**src/rtl/hazard_unit.sv**
```systemverilog
// Pipeline hazard/control unit: stage enables, flushes, PC select, D-cache wait and halt FSM.
// Optional HAZARD_FWD_EN enables forwarding selects; otherwise RAW hazards stall.
module hazard_unit #(
    parameter int STALL_CNT_W = 16
) (
    input  logic                   CLK,
    input  logic                   nRST,
    input  logic                   ihit,
    input  logic                   dhit,
    input  logic [4:0]             id_rs,
    input  logic [4:0]             id_rt,
    input  logic [4:0]             ex_WrDest,
    input  logic                   ex_RegWr,
    input  logic                   ex_MemtoReg,
    input  logic [4:0]             mem_WrDest,
    input  logic                   mem_RegWr,
    input  logic                   mem_MemRd,
    input  logic                   mem_MemWr,
    input  logic                   mem_beq,
    input  logic                   mem_bne,
    input  logic                   mem_zero,
    input  logic                   mem_jump,
    input  logic                   mem_jreg,
    input  logic                   wb_Halt,
    output logic                   pc_en,
    output logic [1:0]             pc_sel,
    output logic                   ifid_en,
    output logic                   idex_en,
    output logic                   exmem_en,
    output logic                   memwb_en,
    output logic                   ifid_flush,
    output logic                   idex_flush,
    output logic                   exmem_flush,
    output logic [1:0]             fwd_a,
    output logic [1:0]             fwd_b,
    output logic                   halt,
    output logic [STALL_CNT_W-1:0] stall_cnt
);

    typedef enum logic [1:0] {RUN, DWAIT, HALTED} state_t;

    localparam logic [STALL_CNT_W-1:0] CNT_ONE = 1;

    state_t state, next_state;
    logic   count_evt;
    logic   freeze;
    logic   memop, taken, load_use, raw_stall;
    logic   ex_hit_rs, ex_hit_rt, mem_hit_rs, mem_hit_rt;
    logic [1:0] fwd_rs, fwd_rt;

    // Producers with destination $0 never create a hazard.
    assign ex_hit_rs  = ex_RegWr  && (ex_WrDest  != '0) && (ex_WrDest  == id_rs);
    assign ex_hit_rt  = ex_RegWr  && (ex_WrDest  != '0) && (ex_WrDest  == id_rt);
    assign mem_hit_rs = mem_RegWr && (mem_WrDest != '0) && (mem_WrDest == id_rs);
    assign mem_hit_rt = mem_RegWr && (mem_WrDest != '0) && (mem_WrDest == id_rt);

    assign memop    = mem_MemRd | mem_MemWr;
    assign taken    = (mem_beq & mem_zero) | (mem_bne & ~mem_zero) | mem_jump | mem_jreg;
    assign load_use = ex_MemtoReg & (ex_hit_rs | ex_hit_rt);

`ifdef HAZARD_FWD_EN
    // EX/MEM producer (MEM stage) wins; the EX-stage producer supplies the MEM/WB path.
    assign fwd_rs    = mem_hit_rs ? 2'd1 : (ex_hit_rs ? 2'd2 : 2'd0);
    assign fwd_rt    = mem_hit_rt ? 2'd1 : (ex_hit_rt ? 2'd2 : 2'd0);
    assign raw_stall = load_use;
`else
    assign fwd_rs    = 2'd0;
    assign fwd_rt    = 2'd0;
    assign raw_stall = load_use | ex_hit_rs | ex_hit_rt | mem_hit_rs | mem_hit_rt;
`endif

    always_comb begin
        next_state  = state;
        count_evt   = 1'b0;
        freeze      = 1'b0;
        pc_en       = 1'b1;
        pc_sel      = 2'd0;
        ifid_en     = 1'b1;
        idex_en     = 1'b1;
        exmem_en    = 1'b1;
        memwb_en    = 1'b1;
        ifid_flush  = 1'b0;
        idex_flush  = 1'b0;
        exmem_flush = 1'b0;
        fwd_a       = fwd_rs;
        fwd_b       = fwd_rt;

        if (!nRST) begin
            freeze     = 1'b1;
            fwd_a      = 2'd0;
            fwd_b      = 2'd0;
            next_state = RUN;
        end else if (state == HALTED) begin
            freeze = 1'b1;
        end else if (state == RUN && wb_Halt) begin
            freeze     = 1'b1;
            next_state = HALTED;
        end else if (memop && !dhit) begin
            freeze     = 1'b1;
            count_evt  = 1'b1;
            next_state = DWAIT;
        end else begin
            next_state = RUN;
            if (taken) begin
                pc_sel      = mem_jreg ? 2'd3 : (mem_jump ? 2'd2 : 2'd1);
                ifid_flush  = 1'b1;
                idex_flush  = 1'b1;
                exmem_flush = 1'b1;
            end else if (raw_stall) begin
                pc_en      = 1'b0;
                ifid_en    = 1'b0;
                idex_flush = 1'b1;
                count_evt  = 1'b1;
            end else if (!ihit) begin
                pc_en      = 1'b0;
                ifid_flush = 1'b1;
                count_evt  = 1'b1;
            end
        end

        if (freeze) begin
            pc_en    = 1'b0;
            ifid_en  = 1'b0;
            idex_en  = 1'b0;
            exmem_en = 1'b0;
            memwb_en = 1'b0;
        end
    end

    always_ff @(posedge CLK or negedge nRST) begin
        if (!nRST) begin
            state     <= RUN;
            halt      <= 1'b0;
            stall_cnt <= '0;
        end else begin
            state <= next_state;
            halt  <= (next_state == HALTED);
            if (count_evt && stall_cnt != '1)
                stall_cnt <= stall_cnt + CNT_ONE;
        end
    end

endmodule
```
**config.mk**
```make
export PLATFORM = asap7
export DESIGN_NAME = hazard_unit
export DESIGN_NICKNAME = d
export VERILOG_FILES = /design/src/rtl/hazard_unit.sv
export SDC_FILE = /design/constraint.sdc
export NUM_CORES = 1
export LEC_CHECK = 0
export BUFFER_PORTS_ARGS = -buffer_cell BUFx3_ASAP7_75t_R
export CAP_MARGIN = 15
export CORE_ASPECT_RATIO = 0.6
export CORE_MARGIN = 1.5
export CORE_UTILIZATION = 40
export CORNER = TC
export DETAILED_ROUTE_END_ITERATION = 7
export PLACE_DENSITY_LB_ADDON = 0.05
export SETUP_SLACK_MARGIN = 5.0
export SYNTH_ARGS = -nofsm -noshare
export SYNTH_HDL_FRONTEND = slang
export SYNTH_SLANG_ARGS = --single-unit
export TNS_END_PERCENT = 20
```
**constraint.sdc**
```tcl
# times in ps, capacitances in fF
create_clock -name CLK -period 440 [get_ports CLK]
set_input_delay 88 -clock CLK [delete_from_list [all_inputs] [get_ports CLK]]
set_output_delay 88 -clock CLK [all_outputs]
set_load 1 [all_outputs]
```
**asap7_excerpts/config.mk**
```make
# From asap7/config.mk (excerpt)
# A value set with ?= is a default, which the design's own settings replace.
export DONT_USE_CELLS          = *x1p*_ASAP7* *xp*_ASAP7*
export DONT_USE_CELLS          += SDF* ICG*
export IO_PLACER_H             ?= M4
export IO_PLACER_V             ?= M5
export MIN_ROUTING_LAYER       ?= M2
export MIN_CLK_ROUTING_LAYER   ?= M4
export MAX_ROUTING_LAYER       ?= M7
```
**asap7_excerpts/tech.lef**
```lef
# From asap7/lef/asap7_tech_1x_201209.lef (excerpt)
LAYER M1
  TYPE ROUTING ;
  DIRECTION VERTICAL ;
  PITCH 0.036 ;
  WIDTH 0.018 ;
END M1
LAYER M2
  TYPE ROUTING ;
  DIRECTION HORIZONTAL ;
  WIDTH 0.018 ;
  PITCH 0.045 0.036 ;
END M2
LAYER M3
  TYPE ROUTING ;
  DIRECTION VERTICAL ;
  PITCH 0.036 ;
  WIDTH 0.018 ;
END M3
LAYER M4
  TYPE ROUTING ;
  DIRECTION HORIZONTAL ;
  PITCH 0.048 ;
  WIDTH 0.024 ;
END M4
LAYER M5
  TYPE ROUTING ;
  DIRECTION VERTICAL ;
  PITCH 0.048 ;
  WIDTH 0.024 ;
END M5
LAYER M6
  TYPE ROUTING ;
  DIRECTION HORIZONTAL ;
  PITCH 0.064 ;
  WIDTH 0.032 ;
END M6
LAYER M7
  TYPE ROUTING ;
  DIRECTION VERTICAL ;
  PITCH 0.064 ;
  WIDTH 0.032 ;
  TYPE ROUTING ;
  DIRECTION VERTICAL ;
END M7
# From asap7/lef/asap7sc7p5t_28_R_1x_220121a.lef (excerpt)
SITE asap7sc7p5t
  CLASS CORE ;
  SIZE 0.054 BY 0.270 ;
END asap7sc7p5t
```
**asap7_excerpts/setRC.tcl**
```tcl
# From asap7/setRC.tcl (excerpt)
# Resistance in kohm and capacitance in fF, per um of wire. Final timing uses extracted values instead.
set_layer_rc -layer M2 -resistance 4.62311E-02 -capacitance 1.84542E-01
set_layer_rc -layer M3 -resistance 3.63251E-02 -capacitance 1.53955E-01
set_layer_rc -layer M4 -resistance 2.03083E-02 -capacitance 1.89434E-01
set_layer_rc -layer M5 -resistance 1.93005E-02 -capacitance 1.71593E-01
set_layer_rc -layer M6 -resistance 1.18619E-02 -capacitance 1.76146E-01
set_layer_rc -layer M7 -resistance 1.25311E-02 -capacitance 1.47030E-01
set_wire_rc -signal -resistance 3.23151E-02 -capacitance 1.73323E-01
set_wire_rc -clock -resistance 5.13971E-02 -capacitance 1.44549E-01
```
**asap7_excerpts/cells.lib**
```liberty
/* Excerpt of the cell library that the flow read, with its values unchanged. Cells: for some kinds
   of gate, the type with the most total area after synthesis of the first run. Some cells of the
   worst setup path after layout of the first run are included. Delay tables are given for some arcs
   of that path. The other tables are samples, cut to their first index points. All files have the
   units and conditions of the first. Everything else is left out. */
/* asap7/lib/NLDM/asap7sc7p5t_INVBUF_RVT_TT_nldm_220122.lib.gz */
library (asap7sc7p5t_INVBUF_RVT_TT_nldm_211120) {
  delay_model : table_lookup;
  capacitive_load_unit (1,ff);
  leakage_power_unit : "1pW";
  time_unit : "1ps";
  voltage_unit : "1V";
  nom_temperature : 25;
  nom_voltage : 0.7;
  operating_conditions (PVT_0P7V_25C) {
    process : 1;
    temperature : 25;
    voltage : 0.7;
  }
  lu_table_template (delay_template_7x7_x1) {
    variable_1 : input_net_transition;
    variable_2 : total_output_net_capacitance;
  }
  cell (BUFx3_ASAP7_75t_R) {
    area : 0.08748;
    pin (Y) {
      direction : output;
      function : "A";
      timing () {
        related_pin : "A";
        timing_sense : positive_unate;
        timing_type : combinational;
        cell_fall (delay_template_7x7_x1) {
          index_1 ("5, 10, 20, 40, 80, 160, 320");
          index_2 ("1.44, 2.88, 5.76, 11.52, 23.04, 46.08, 92.16");
          values ( \
            "16.6395, 18.8667, 22.6254, 29.2754, 41.9648, 67.0208, 116.975", \
            "18.3329, 20.5664, 24.3236, 30.9962, 43.6936, 68.7655, 118.733", \
            "22.0225, 24.2364, 27.9728, 34.4761, 47.1618, 72.2073, 122.171", \
            "28.2286, 30.5576, 34.4179, 41.1153, 53.6814, 78.6843, 128.637", \
            "36.802, 39.3076, 43.3931, 50.3196, 63.009, 88.0221, 137.98", \
            "48.5232, 51.374, 55.7983, 62.9923, 75.8811, 100.929, 150.946", \
            "64.3952, 67.6884, 72.6856, 80.5673, 93.6845, 118.575, 168.232" \
          );
        }
      }
    }
    pin (A) {
      direction : input;
      capacitance : 0.62959;
    }
  }
  cell (INVx1_ASAP7_75t_R) {
    area : 0.04374;
    leakage_power () {
      value : 51.1588;
    }
    pin (Y) {
      direction : output;
      function : "!A";
    }
    pin (A) {
      direction : input;
      capacitance : 0.619928;
    }
  }
}
/* asap7/lib/NLDM/asap7sc7p5t_OA_RVT_TT_nldm_211120.lib.gz */
library (asap7sc7p5t_OA_RVT_TT_nldm_211120) {
  cell (OAI21x1_ASAP7_75t_R) {
    area : 0.11664;
    leakage_power () {
      value : 140.085;
    }
    pin (Y) {
      direction : output;
      function : "(!A1 * !A2) + (!B)";
    }
    pin (A1) {
      direction : input;
      capacitance : 1.1124;
    }
    pin (A2) {
      direction : input;
      capacitance : 0.952497;
    }
    pin (B) {
      direction : input;
      capacitance : 1.25069;
    }
  }
}
/* asap7/lib/NLDM/asap7sc7p5t_SEQ_RVT_TT_nldm_220123.lib */
library (asap7sc7p5t_SEQ_RVT_TT_nldm_220123) {
  power_lut_template (passive_power_template_7x1) {
    variable_1 : input_transition_time;
  }
  cell (DFFASRHQNx1_ASAP7_75t_R) {
    area : 0.37908;
    leakage_power () {
      value : 288.555;
    }
    pin (QN) {
      direction : output;
      function : "IQN";
    }
    pin (CLK) {
      direction : input;
      capacitance : 0.462899;
      internal_power () {
        when : "(!D * !RESETN * !SETN * !QN)";
        rise_power (passive_power_template_7x1) {
          index_1 ("5, 10, 20");
          values ( \
            "0.267014, 0.264108, 0.259228" \
          );
        }
      }
    }
    pin (D) {
      direction : input;
      capacitance : 0.561679;
    }
    pin (RESETN) {
      direction : input;
      capacitance : 0.73979;
    }
    pin (SETN) {
      direction : input;
      capacitance : 1.07945;
    }
    ff (IQN,IQNN) {
      clear : "!SETN";
      clocked_on : "CLK";
      next_state : "!D";
      preset : "!RESETN";
    }
  }
}
/* asap7/lib/NLDM/asap7sc7p5t_SIMPLE_RVT_TT_nldm_211120.lib.gz */
library (asap7sc7p5t_SIMPLE_RVT_TT_nldm_211120) {
  lu_table_template (delay_template_7x7_x1) {
    variable_1 : input_net_transition;
    variable_2 : total_output_net_capacitance;
  }
  power_lut_template (power_template_7x7_x1) {
    variable_1 : input_transition_time;
    variable_2 : total_output_net_capacitance;
  }
  cell (AND2x2_ASAP7_75t_R) {
    area : 0.08748;
    pin (Y) {
      direction : output;
      function : "(A * B)";
      timing () {
        related_pin : "B";
        timing_sense : positive_unate;
        timing_type : combinational;
        cell_fall (delay_template_7x7_x1) {
          index_1 ("5, 10, 20, 40, 80, 160, 320");
          index_2 ("1.44, 2.88, 5.76, 11.52, 23.04, 46.08, 92.16");
          values ( \
            "19.0076, 22.1021, 27.4, 37.0981, 55.9564, 93.4625, 168.359", \
            "20.6979, 23.8095, 29.1045, 38.8141, 57.6798, 95.1968, 170.106", \
            "24.3725, 27.4639, 32.7735, 42.4365, 61.305, 98.8263, 173.737", \
            "30.8326, 34.0313, 39.3245, 49.0644, 67.8802, 105.382, 180.273", \
            "39.9316, 43.3393, 48.9381, 58.8166, 77.7734, 115.191, 190.062", \
            "52.7046, 56.5145, 62.5248, 72.6568, 91.5942, 129.17, 203.843", \
            "70.514, 74.9035, 81.5415, 92.181, 111.274, 148.692, 223.792" \
          );
        }
      }
    }
    pin (A) {
      direction : input;
      capacitance : 0.483326;
    }
    pin (B) {
      direction : input;
      capacitance : 0.526322;
    }
  }
  cell (OR5x1_ASAP7_75t_R) {
    area : 0.11664;
    leakage_power () {
      value : 76.8221;
    }
    pin (Y) {
      direction : output;
      function : "(A) + (B) + (C) + (D) + (E)";
    }
    pin (A) {
      direction : input;
      capacitance : 0.516661;
    }
    pin (B) {
      direction : input;
      capacitance : 0.469667;
    }
    pin (C) {
      direction : input;
      capacitance : 0.468006;
    }
    pin (D) {
      direction : input;
      capacitance : 0.468636;
    }
    pin (E) {
      direction : input;
      capacitance : 0.505944;
    }
  }
  cell (XOR2x2_ASAP7_75t_R) {
    area : 0.16038;
    leakage_power () {
      value : 239.295;
    }
    pin (Y) {
      direction : output;
      function : "(A * !B) + (!A * B)";
      internal_power () {
        related_pin : "B";
        when : "!A";
        rise_power (power_template_7x7_x1) {
          index_1 ("5, 10");
          index_2 ("1.44, 2.88, 5.76");
          values ( \
            "0.198059, 0.204253, 0.212171", \
            "0.195256, 0.201792, 0.20982" \
          );
        }
      }
    }
    pin (A) {
      direction : input;
      capacitance : 0.920837;
    }
    pin (B) {
      direction : input;
      capacitance : 0.972031;
    }
  }
}
```
* Word level (Yosys, flattened, before mapping)
Index checks and enable logic that the tools add are counted. Widths: inputs -> output; s select.
Cells by class: reduce and logical (&&, ||, !) cells 13, equality and inequality tests 7, bitwise logic cells 13, mux-type cells 55, add/subtract/negate cells 1
Operators by type and width (number):
- $mux 1 | 45
- $eq 5x5->1 | 4
- $mux 2 | 10
- $add 16x1->16 const B | 1
- $ne 16x16->1 const B | 1
- $reduce_bool 5->1 | 2
- $logic_and 1x1->1 | 9
- $or 1x1->1 | 9
- $eq 2x2->1 const B | 2
- $and 1x1->1 | 3
- $logic_not 2->1 | 1
- $logic_not 1->1 | 1
- $not 1->1 | 1
Word-level totals: logic and storage cells 92, output and inout port bits 31, bits of input ports 35, bits in registers 19

* Longest topological paths before layout
Gate-level depths: netlist of the first run.
depth after elaboration 16, depth in mapped cells 9, gate-level depth less buffers 8

* Worst setup path before layout of the first run
OpenSTA, ideal clock, no wires.
path kind reg-to-reg, start reg stall_cnt[0], end reg stall_cnt[11], buffers on the path 2, library setup time 25.3 ps, period minus slack after synthesis 376.1 ps, arrival 350.9 ps, required time 414.7 ps, cell stages (with the launch flop) 10, path slack 63.9 ps, path through DFFASRHQNx1 -> OR4x1 -> OR5x1 -> BUFx3 -> OR4x1 -> NAND2x1 -> OA22x2 -> BUFx6f -> OR3x1 -> XNOR2x1
Between the ends: longest elaborated chain between the ends 2, elaborated cells between the ends (all ways) 3, those cells by class add/sub (1); eq/ne (1); reduce/logical (1)
Ends and longest elaborated chain:
- start, declared | line 37 | output logic [STALL_CNT_W-1:0] stall_cnt
- start signal, assigned | line 139 | stall_cnt <= stall_cnt + CNT_ONE;
- parallel branches: the longest is 2 deep, another holds $add 16x1->16
Parallel ways; which one is timed is not known. A chain may end at the register's enable or synchronous reset.

* Final worst setup path of the first run
start in ex_WrDest[0], end out ifid_flush
Between the ends: longest elaborated chain between the ends 15, elaborated cells between the ends (all ways) 18, those cells by class eq/ne (2); mux (6); bitwise (6); reduce/logical (4)
Ends and longest elaborated chain:
- start, declared | line 12 | input logic [4:0] ex_WrDest,
- $reduce_bool 5->1 | line 52, 53
- $logic_and 1x1->1 | line 52, 53
- $logic_and 1x1->1, on equally long branches | line 52, 53
- $or 1x1->1 | line 59 | assign load_use = ex_MemtoReg & (ex_hit_rs | ex_hit_rt);
- $and 1x1->1 | line 59
- $or 1x1->1 | line 69 | assign raw_stall = load_use | ex_hit_rs | ex_hit_rt | mem_hit_rs | mem_hit_rt;
- $or 1x1->1 * (3 in series) | line 69
- $mux 1 * | line 109 | end else if (raw_stall) begin
- $mux 1 * | line 104 | if (taken) begin
- $mux 1 * | line 98 | end else if (memop && !dhit) begin
- $mux 1 * | line 95 | end else if (state == RUN && wb_Halt) begin
- $mux 1 * | line 93 | end else if (state == HALTED) begin
- $mux 1 * | line 88 | if (!nRST) begin
- end, declared | line 31 | output logic ifid_flush,
Mark *: on every way between the ends. The rest lies on a longest branch, timed or not.

* Use of the excerpt's cells after synthesis of the first run
Instances and area:
- DFFASRHQNx1 | number 18, area 6.823 um^2
- XOR2x2 | number 20, area 3.208 um^2
- INVx1 | number 24, area 1.050 um^2
- OR5x1 | number 8, area 0.933 um^2
- OAI21x1 | number 5, area 0.583 um^2
- AND2x2 | number 6, area 0.525 um^2
- BUFx3 | number 1, area 0.087 um^2
- other types (20) | number 64, area 7.013 um^2
- all cells | number 146, area 20.222 um^2

* Slew, load and delay along the final worst setup path of the first run
With extracted wires. A load is pins plus wire; the timer also models wire resistance, so a delay can differ from the table's value at that load.
Start of the path: path kind input-to-output, arrival at the input port 88.0 ps
Arcs:
- BUFx3 | timing arc A to Y, transitions fall to fall, wire delay to the input 0.1 ps, input transition 0.2 ps, load 2.90 fF, cell delay 17.2 ps
- XOR2x2 | timing arc A to Y, transitions fall to fall, wire delay to the input 0.2 ps, input transition 11.4 ps, load 0.56 fF, cell delay 25.8 ps
- OR5x1 | timing arc E to Y, transitions fall to fall, wire delay to the input 0.0 ps, input transition 8.9 ps, load 1.22 fF, cell delay 49.3 ps
- AO21x1 | timing arc A1 to Y, transitions fall to fall, wire delay to the input 0.2 ps, input transition 19.9 ps, load 1.26 fF, cell delay 26.6 ps
- AND2x2 | timing arc B to Y, transitions fall to fall, wire delay to the input 0.1 ps, input transition 13.5 ps, load 2.41 fF, cell delay 24.0 ps
- OA21x2 | timing arc A2 to Y, transitions fall to fall, wire delay to the input 0.2 ps, input transition 13.4 ps, load 1.32 fF, cell delay 25.9 ps
- OA21x2 | timing arc B to Y, transitions fall to fall, wire delay to the input 0.1 ps, input transition 11.1 ps, load 0.65 fF, cell delay 17.5 ps
- BUFx3 | timing arc A to Y, transitions fall to fall, wire delay to the input 0.0 ps, input transition 9.0 ps, load 1.37 fF, cell delay 17.8 ps
End of the path: arrival 293.1 ps, required time 352.0 ps, path slack 58.9 ps

==> out/results.ini, run 1 <==
[synth]
netlist.area_leader.share_pct=33.7
ys_ff_latch=18
ys_types=27
synth_area_um2=20.2
yosys_warnings=1
synth_cells=146
synth_area_leaders=DFFASRHQNx1 34%, XOR2x2 16%, INVx1 5.2%
yosys.area.top_type=DFFASRHQNx1
yosysSeqAreaShare_pct=33.7
ys.flop_type=DFFASRHQNx1
avgSynthCellArea_um2=0.139
synth_common_cells=24 x INVx1, 20 x XOR2x2, 18 x DFFASRHQNx1
synth.most_common_cell=INVx1
async_flop_share_pct=100

[die]
die_area_um2=104
std_cell_rows=19
core_area_um2=46.8
die_x_um=12.2
start_util_pct=43.2
ios=66
die_h_um=8.51

[clocking]
clockRootBuffer=BUFx2
cts_buffers=3
clk_latency_ps=44
holdBufCountCts=0
htreeDepth=1
cts_setup_buffers=0
cts_tree=built
cts.sinks=18
cts.clk_slew.worst_paths_ps=29
ctsLongestPathBuffers=2
ctsResizeCount=0

[global_routing]
track_usage_pct=5.40
grt_pass1_vias=1534
grt_first_pass_wirelength_um=723
grt_max_degree=23
grt_overflow=0

[finish]
drive_gt1_share_pct=50.5
finalNonFillerCells=260
fin_nets=259
final_area_um2=27.1
diodes=0
fillers=266
ff_latch_area_um2=6.82
multi_input_area_um2=11.6
area_delta_synth_final_pct=34.0

[sta]
skew_ps=3.62
final_max_slew_viol_count=0
setup_viol=0
slew-limit-headroom_pct=77.4
worst_slew_pin_slew_ps=72.4
grt_setup_unrepaired=no
fin_crit_ps=381
hold_viol_final=0
max_freq_mhz=2620
period_share_pct=86.6
tns_ps=0

[placement]
placed_area_um2=26.9
port-buffer-count=60
dp_cells=257
routabilityCongestion=0.496
dp_hpwl_um=402

[setup_path]
cp.arrival_ps=293
regToRegStartpoint=stall_cnt[1]
crit_end=ifid_flush
path_class=in -> out
worstPathRequired_ps=352
regToRegSetupSlack_ps=63
crit_path_max_incr_delay_ps=49
r2r-end=stall_cnt[7]
reg2regPathDepth=7
path_cells=BUFx3 > XOR2x2 > OR5x1 > AO21x1 > AND2x2 > OA21x2 > OA21x2 > BUFx3
cp-start-kind=primary input
slowest_stage=OR5x1
crit_fanout=3
startpoint=ex_WrDest[0]
critPathCaptureType=output port

[route]
drtPass1Iterations=3
wl_per_cell_um=1.73
drtIter0Drc=40
detail-route-antenna-nets=0
routed_via_density=5.95
vias=1546
drc_errors=0
wl_um=451

[pwr]
power_density_nw_per_um2=5610
peakVddDrop_v=0.00170
cellLeakagePower_nw=21.5
p_total_w=0.000152

[worst_hold_path]
hp-class=in -> async

[status]
status=finished clean

[flow_run]
max_cap_viol_count=0

[how the worst min path moves through the flow]
stage | startpoint | to | slack, ps | cells past startpoint
after floorplan | nRST | halt | 67 | 0
after global placement | stall_cnt[3] | stall_cnt[3] | 71 | 2
after detailed placement | stall_cnt[3] | stall_cnt[3] | 74 | 2
after CTS | nRST | stall_cnt[8] | 41 | 1
after global routing | nRST | stall_cnt[8] | 38 | 1
final | nRST | stall_cnt[8] | 39 | 1
[power by group]
group,switching (W),leakage [nW],internal (W),total (W)
clock,0.0000139,0.205,0.00000713,0.0000210
combinational,0.0000278,18.3,0.0000398,0.0000676
sequential,0.0000113,3.04,0.0000521,0.0000634
[worst max-delay path: cells and delay by family]
kind	cells	cell delay, ps
buffers and inverters	2	35
xor gates and xnor gates	1	26
AOI/OAI and AO/OA	3	70
and+or+nand+nor	2	73
[cell families after synthesis]
| kind of cell | Yosys count | synth area share [%] |
|---|---|---|
| compound gates | 20 | 10.9 |
| xor+xnor | 31 | 25.0 |
| buf+inv | 32 | 8.51 |
| flops | 18 | 33.7 |
| other cells | 2 | 0.433 |
| simple gates | 43 | 21.4 |
[metal layers]
metal	vias to the layer above	wire length (um)	track usage [%]	part of all wire, %
M1	598	-	-	-
M2	807	168	11.5	37
M3	103	179	9.47	40
M4	38	57	3.40	13
M5	0	45	2.31	10
M6	0	0	0	0
M7	-	0	0	0
[sequential cells by signal (all words and copies together) (netlist names)]
signal     cells
stall_cnt     16
halt           1
state          1
[final cells by class]
class | count | share of cell area (%)
Tie cell | 22 | 3.55
Sequential cell | 18 | 25.2
Tap cell | 38 | 4.09
Timing Repair Buffer | 61 | 19.7
Clock buffer | 3 | 0.807
Multi-Input combinational cell | 94 | 42.8
Inverter | 24 | 3.88
[per-stage QoR]
step / setup WS [ps] / hold WS, ps / utilization, %
floorplan: 63.9 / 66.8 / -
global placement: 59.5 / 71.1 / 57.4
detailed placement: 58.5 / 74.3 / 57.4
CTS: 59.9 / 41.2 / 57.9
global route: 51.8 / 38.0 / 57.9
finish: 58.9 / 39.0 / 57.9
[cells in the final DEF (no fill, tap or decap), types with 4 or more instances in the layout]
master / count
NAND2x1: 5
XNOR2x1: 6
OA21x2: 5
AND2x2: 6
TIELOx1: 4
DFFASRHQNx1: 18
INVx1: 24
XOR2x2: 20
OR5x1: 8
TIEHIx1: 18
BUFx3: 61
OAI21x1: 5
XNOR2x2: 5
OR4x1: 6
Note: power is estimated with default switching activity, not from simulation.
==> run 2, diff against run 1 <==
Settings changed: CELL_PAD_IN_SITES_DETAIL_PLACEMENT from default to 0, CELL_PAD_IN_SITES_GLOBAL_PLACEMENT from default to 1, CORE_UTILIZATION 40 to 37.
==> out/results.ini, run 2 (synthesized netlist as in run 1, its figures left out) <==
[status]
status=finished clean  ; unchanged

[finish]
fillers=284  ; was 266
largest_reg_flops=16  ; unchanged
most-common-layout-cells=61 x BUFx3, 24 x INVx1, 20 x XOR2x2, 18 x DFFASRHQNx1, 18 x TIEHIx1  ; unchanged
ff_latch_area_um2=6.82  ; unchanged
final_common_cell=BUFx3  ; unchanged
final_area_um2=27.3  ; was 27.1 um2
finalNonFillerCells=263  ; was 260
fin_nets=259  ; unchanged
regMostFlops=stall_cnt  ; unchanged
area_delta_synth_final_pct=35.1  ; was 34.0%
multi_input_area_um2=11.6  ; unchanged
drive_gt1_share_pct=50.7  ; was 50.5%
diodes=0  ; unchanged
top_regs=stall_cnt x16, halt x1, state x1  ; unchanged

[clocking]
cts.clk_slew.worst_paths_ps=31  ; was 29 ps
clk_latency_ps=45  ; was 44 ps
clockRootBuffer=BUFx2  ; unchanged
cts_setup_buffers=0  ; unchanged
ctsResizeCount=0  ; unchanged
cts.sinks=18  ; unchanged
cts_tree=built  ; unchanged
htreeDepth=1  ; unchanged
cts_buffers=3  ; unchanged
ctsLongestPathBuffers=2  ; unchanged
holdBufCountCts=0  ; unchanged

[setup_path]
startpoint=stall_cnt[0]  ; was ex_WrDest[0]
cp-start-kind=register  ; was primary input
critPathCaptureType=register  ; was output port
crit_fanout=14  ; was 3
cp.arrival_ps=437  ; was 293 ps
regToRegStartpoint=stall_cnt[0]  ; was stall_cnt[1]
worstPathRequired_ps=469  ; was 352 ps
path_class=reg -> reg  ; was in -> out

[global_routing]
grt_max_degree=20  ; was 23
grt_use_m3_pct=8.29  ; was 9.47%
busiest_layer=M2  ; unchanged
m2_usage_pct=12.1  ; was 11.5%
grt_pass1_vias=1563  ; was 1534
grt_util_m4_pct=3.46  ; was 3.40%
grt_overflow=0  ; unchanged
track_usage_pct=5.24  ; was 5.40%
grt_first_pass_wirelength_um=759  ; was 723 um

[route]
drtPass1Iterations=3  ; unchanged
drc_errors=0  ; unchanged
wl_um=469  ; was 451 um
routed_via_density=5.78  ; was 5.95
wl_per_cell_um=1.78  ; was 1.73 um
drtIter0Drc=45  ; was 40
vias=1521  ; was 1546
detail-route-antenna-nets=0  ; unchanged

[placement]
dp_hpwl_um=414  ; was 402 um
routabilityCongestion=0.559  ; was 0.496
placed_area_um2=26.9  ; about the same
port-buffer-count=60  ; unchanged
dp_cells=259  ; was 257

[sta]
whs_ps=59.2  ; was 39.0 ps
worst_slew_pin_slew_ps=61.6  ; was 72.4 ps
final_max_slew_viol_count=0  ; unchanged
slew-limit-headroom_pct=80.7  ; was 77.4%
max_freq_mhz=2450  ; was 2620 MHz
hold_viol_final=0  ; unchanged
skew_ps=3.52  ; was 3.62 ps
tns_ps=0  ; unchanged
grt_setup_unrepaired=no  ; unchanged
fin_crit_ps=408  ; was 381 ps
setup_viol=0  ; unchanged
period_share_pct=92.7  ; was 86.6%

[worst_hold_path]
hp-class=in -> async  ; unchanged

[die]
die_x_um=12.5  ; was 12.2 um
start_util_pct=39.4  ; was 43.2%
core_area_um2=51.3  ; was 46.8 um2
std_cell_rows=20  ; was 19
die_area_um2=109  ; was 104 um2
die_h_um=8.73  ; was 8.51 um
ios=66  ; unchanged

[flow_run]
max_cap_viol_count=0  ; unchanged

[pwr]
pwr-share-clk_pct=18.2  ; was 13.8%
cellLeakagePower_nw=21.7  ; was 21.5 nW
p_int_w=0.000107  ; was 0.0000990 W
seqPwrFrac_pct=39.5  ; was 41.7%
switching_share_pct=33.7  ; was 34.8%
peakVddDrop_v=0.00283  ; was 0.00170 V
p_sw_w=0.0000543  ; was 0.0000529 W
power_density_nw_per_um2=5890  ; was 5610 nW/um2
power_frac_comb_pct=42.3  ; was 44.5%

[run 2: worst max-delay path, cell delays in order, from the launching register on]
cell         delay (ps)
DFFASRHQNx1          81
OR4x1                58
OR5x1                76
OR4x1                51
NAND2x1              16
OA22x2               45
OR5x1                37
XNOR2x2              24
[run 2: power groups by stage]
stage | Sequential, W | Clock, W | Combinational [W]
3_5_place_dp | 0.0000649 | 0 | 0.0000688
2_1_floorplan | 0.0000630 | 0 | 0.0000399
5_1_grt | 0.0000647 | 0.0000317 | 0.0000718
3_3_place_gp | 0.0000643 | 0 | 0.0000682
6_report | 0.0000635 | 0.0000293 | 0.0000681
4_1_cts | 0.0000635 | 0.0000303 | 0.0000690
[run 2: stage by stage]
step	setup slack [ps]	power [W]	util (%)
2_1_floorplan	63.9	0.000103	-
3_3_place_gp	43.9	0.000133	52.5
3_5_place_dp	40.7	0.000134	52.5
4_1_cts	34.9	0.000163	53.2
5_1_grt	19.1	0.000168	53.2
6_report	32.1	0.000161	53.2
[run 2: layout make-up]
class / instances / share of cell area, %
tie cells: 22 / 3.52
repair buffers: 61 / 19.5
clock buffers: 4 / 1.44
well taps: 40 / 4.27
multi-input cells: 94 / 42.4
inverters: 24 / 3.84
flip-flops and latches: 18 / 25.0
[run 2: metal layers]
metal / wire [um] / part of all wire, %
M2: 188 / 40
M7: 0 / 0
M5: 32 / 6.8
M4: 65 / 14
M6: 0 / 0
M3: 183 / 39
[run 2: final timing paths]
kind                                      to  slack (ps)  cells past startpoint
min in group CLK                        halt          71                      2
worst min register to register  stall_cnt[3]          72                      2
worst max register to register  stall_cnt[7]          32                      7
max in group asynchronous           state[0]         358                      2
worst min-delay path            stall_cnt[9]          59                      2
worst max-delay path            stall_cnt[7]          32                      7
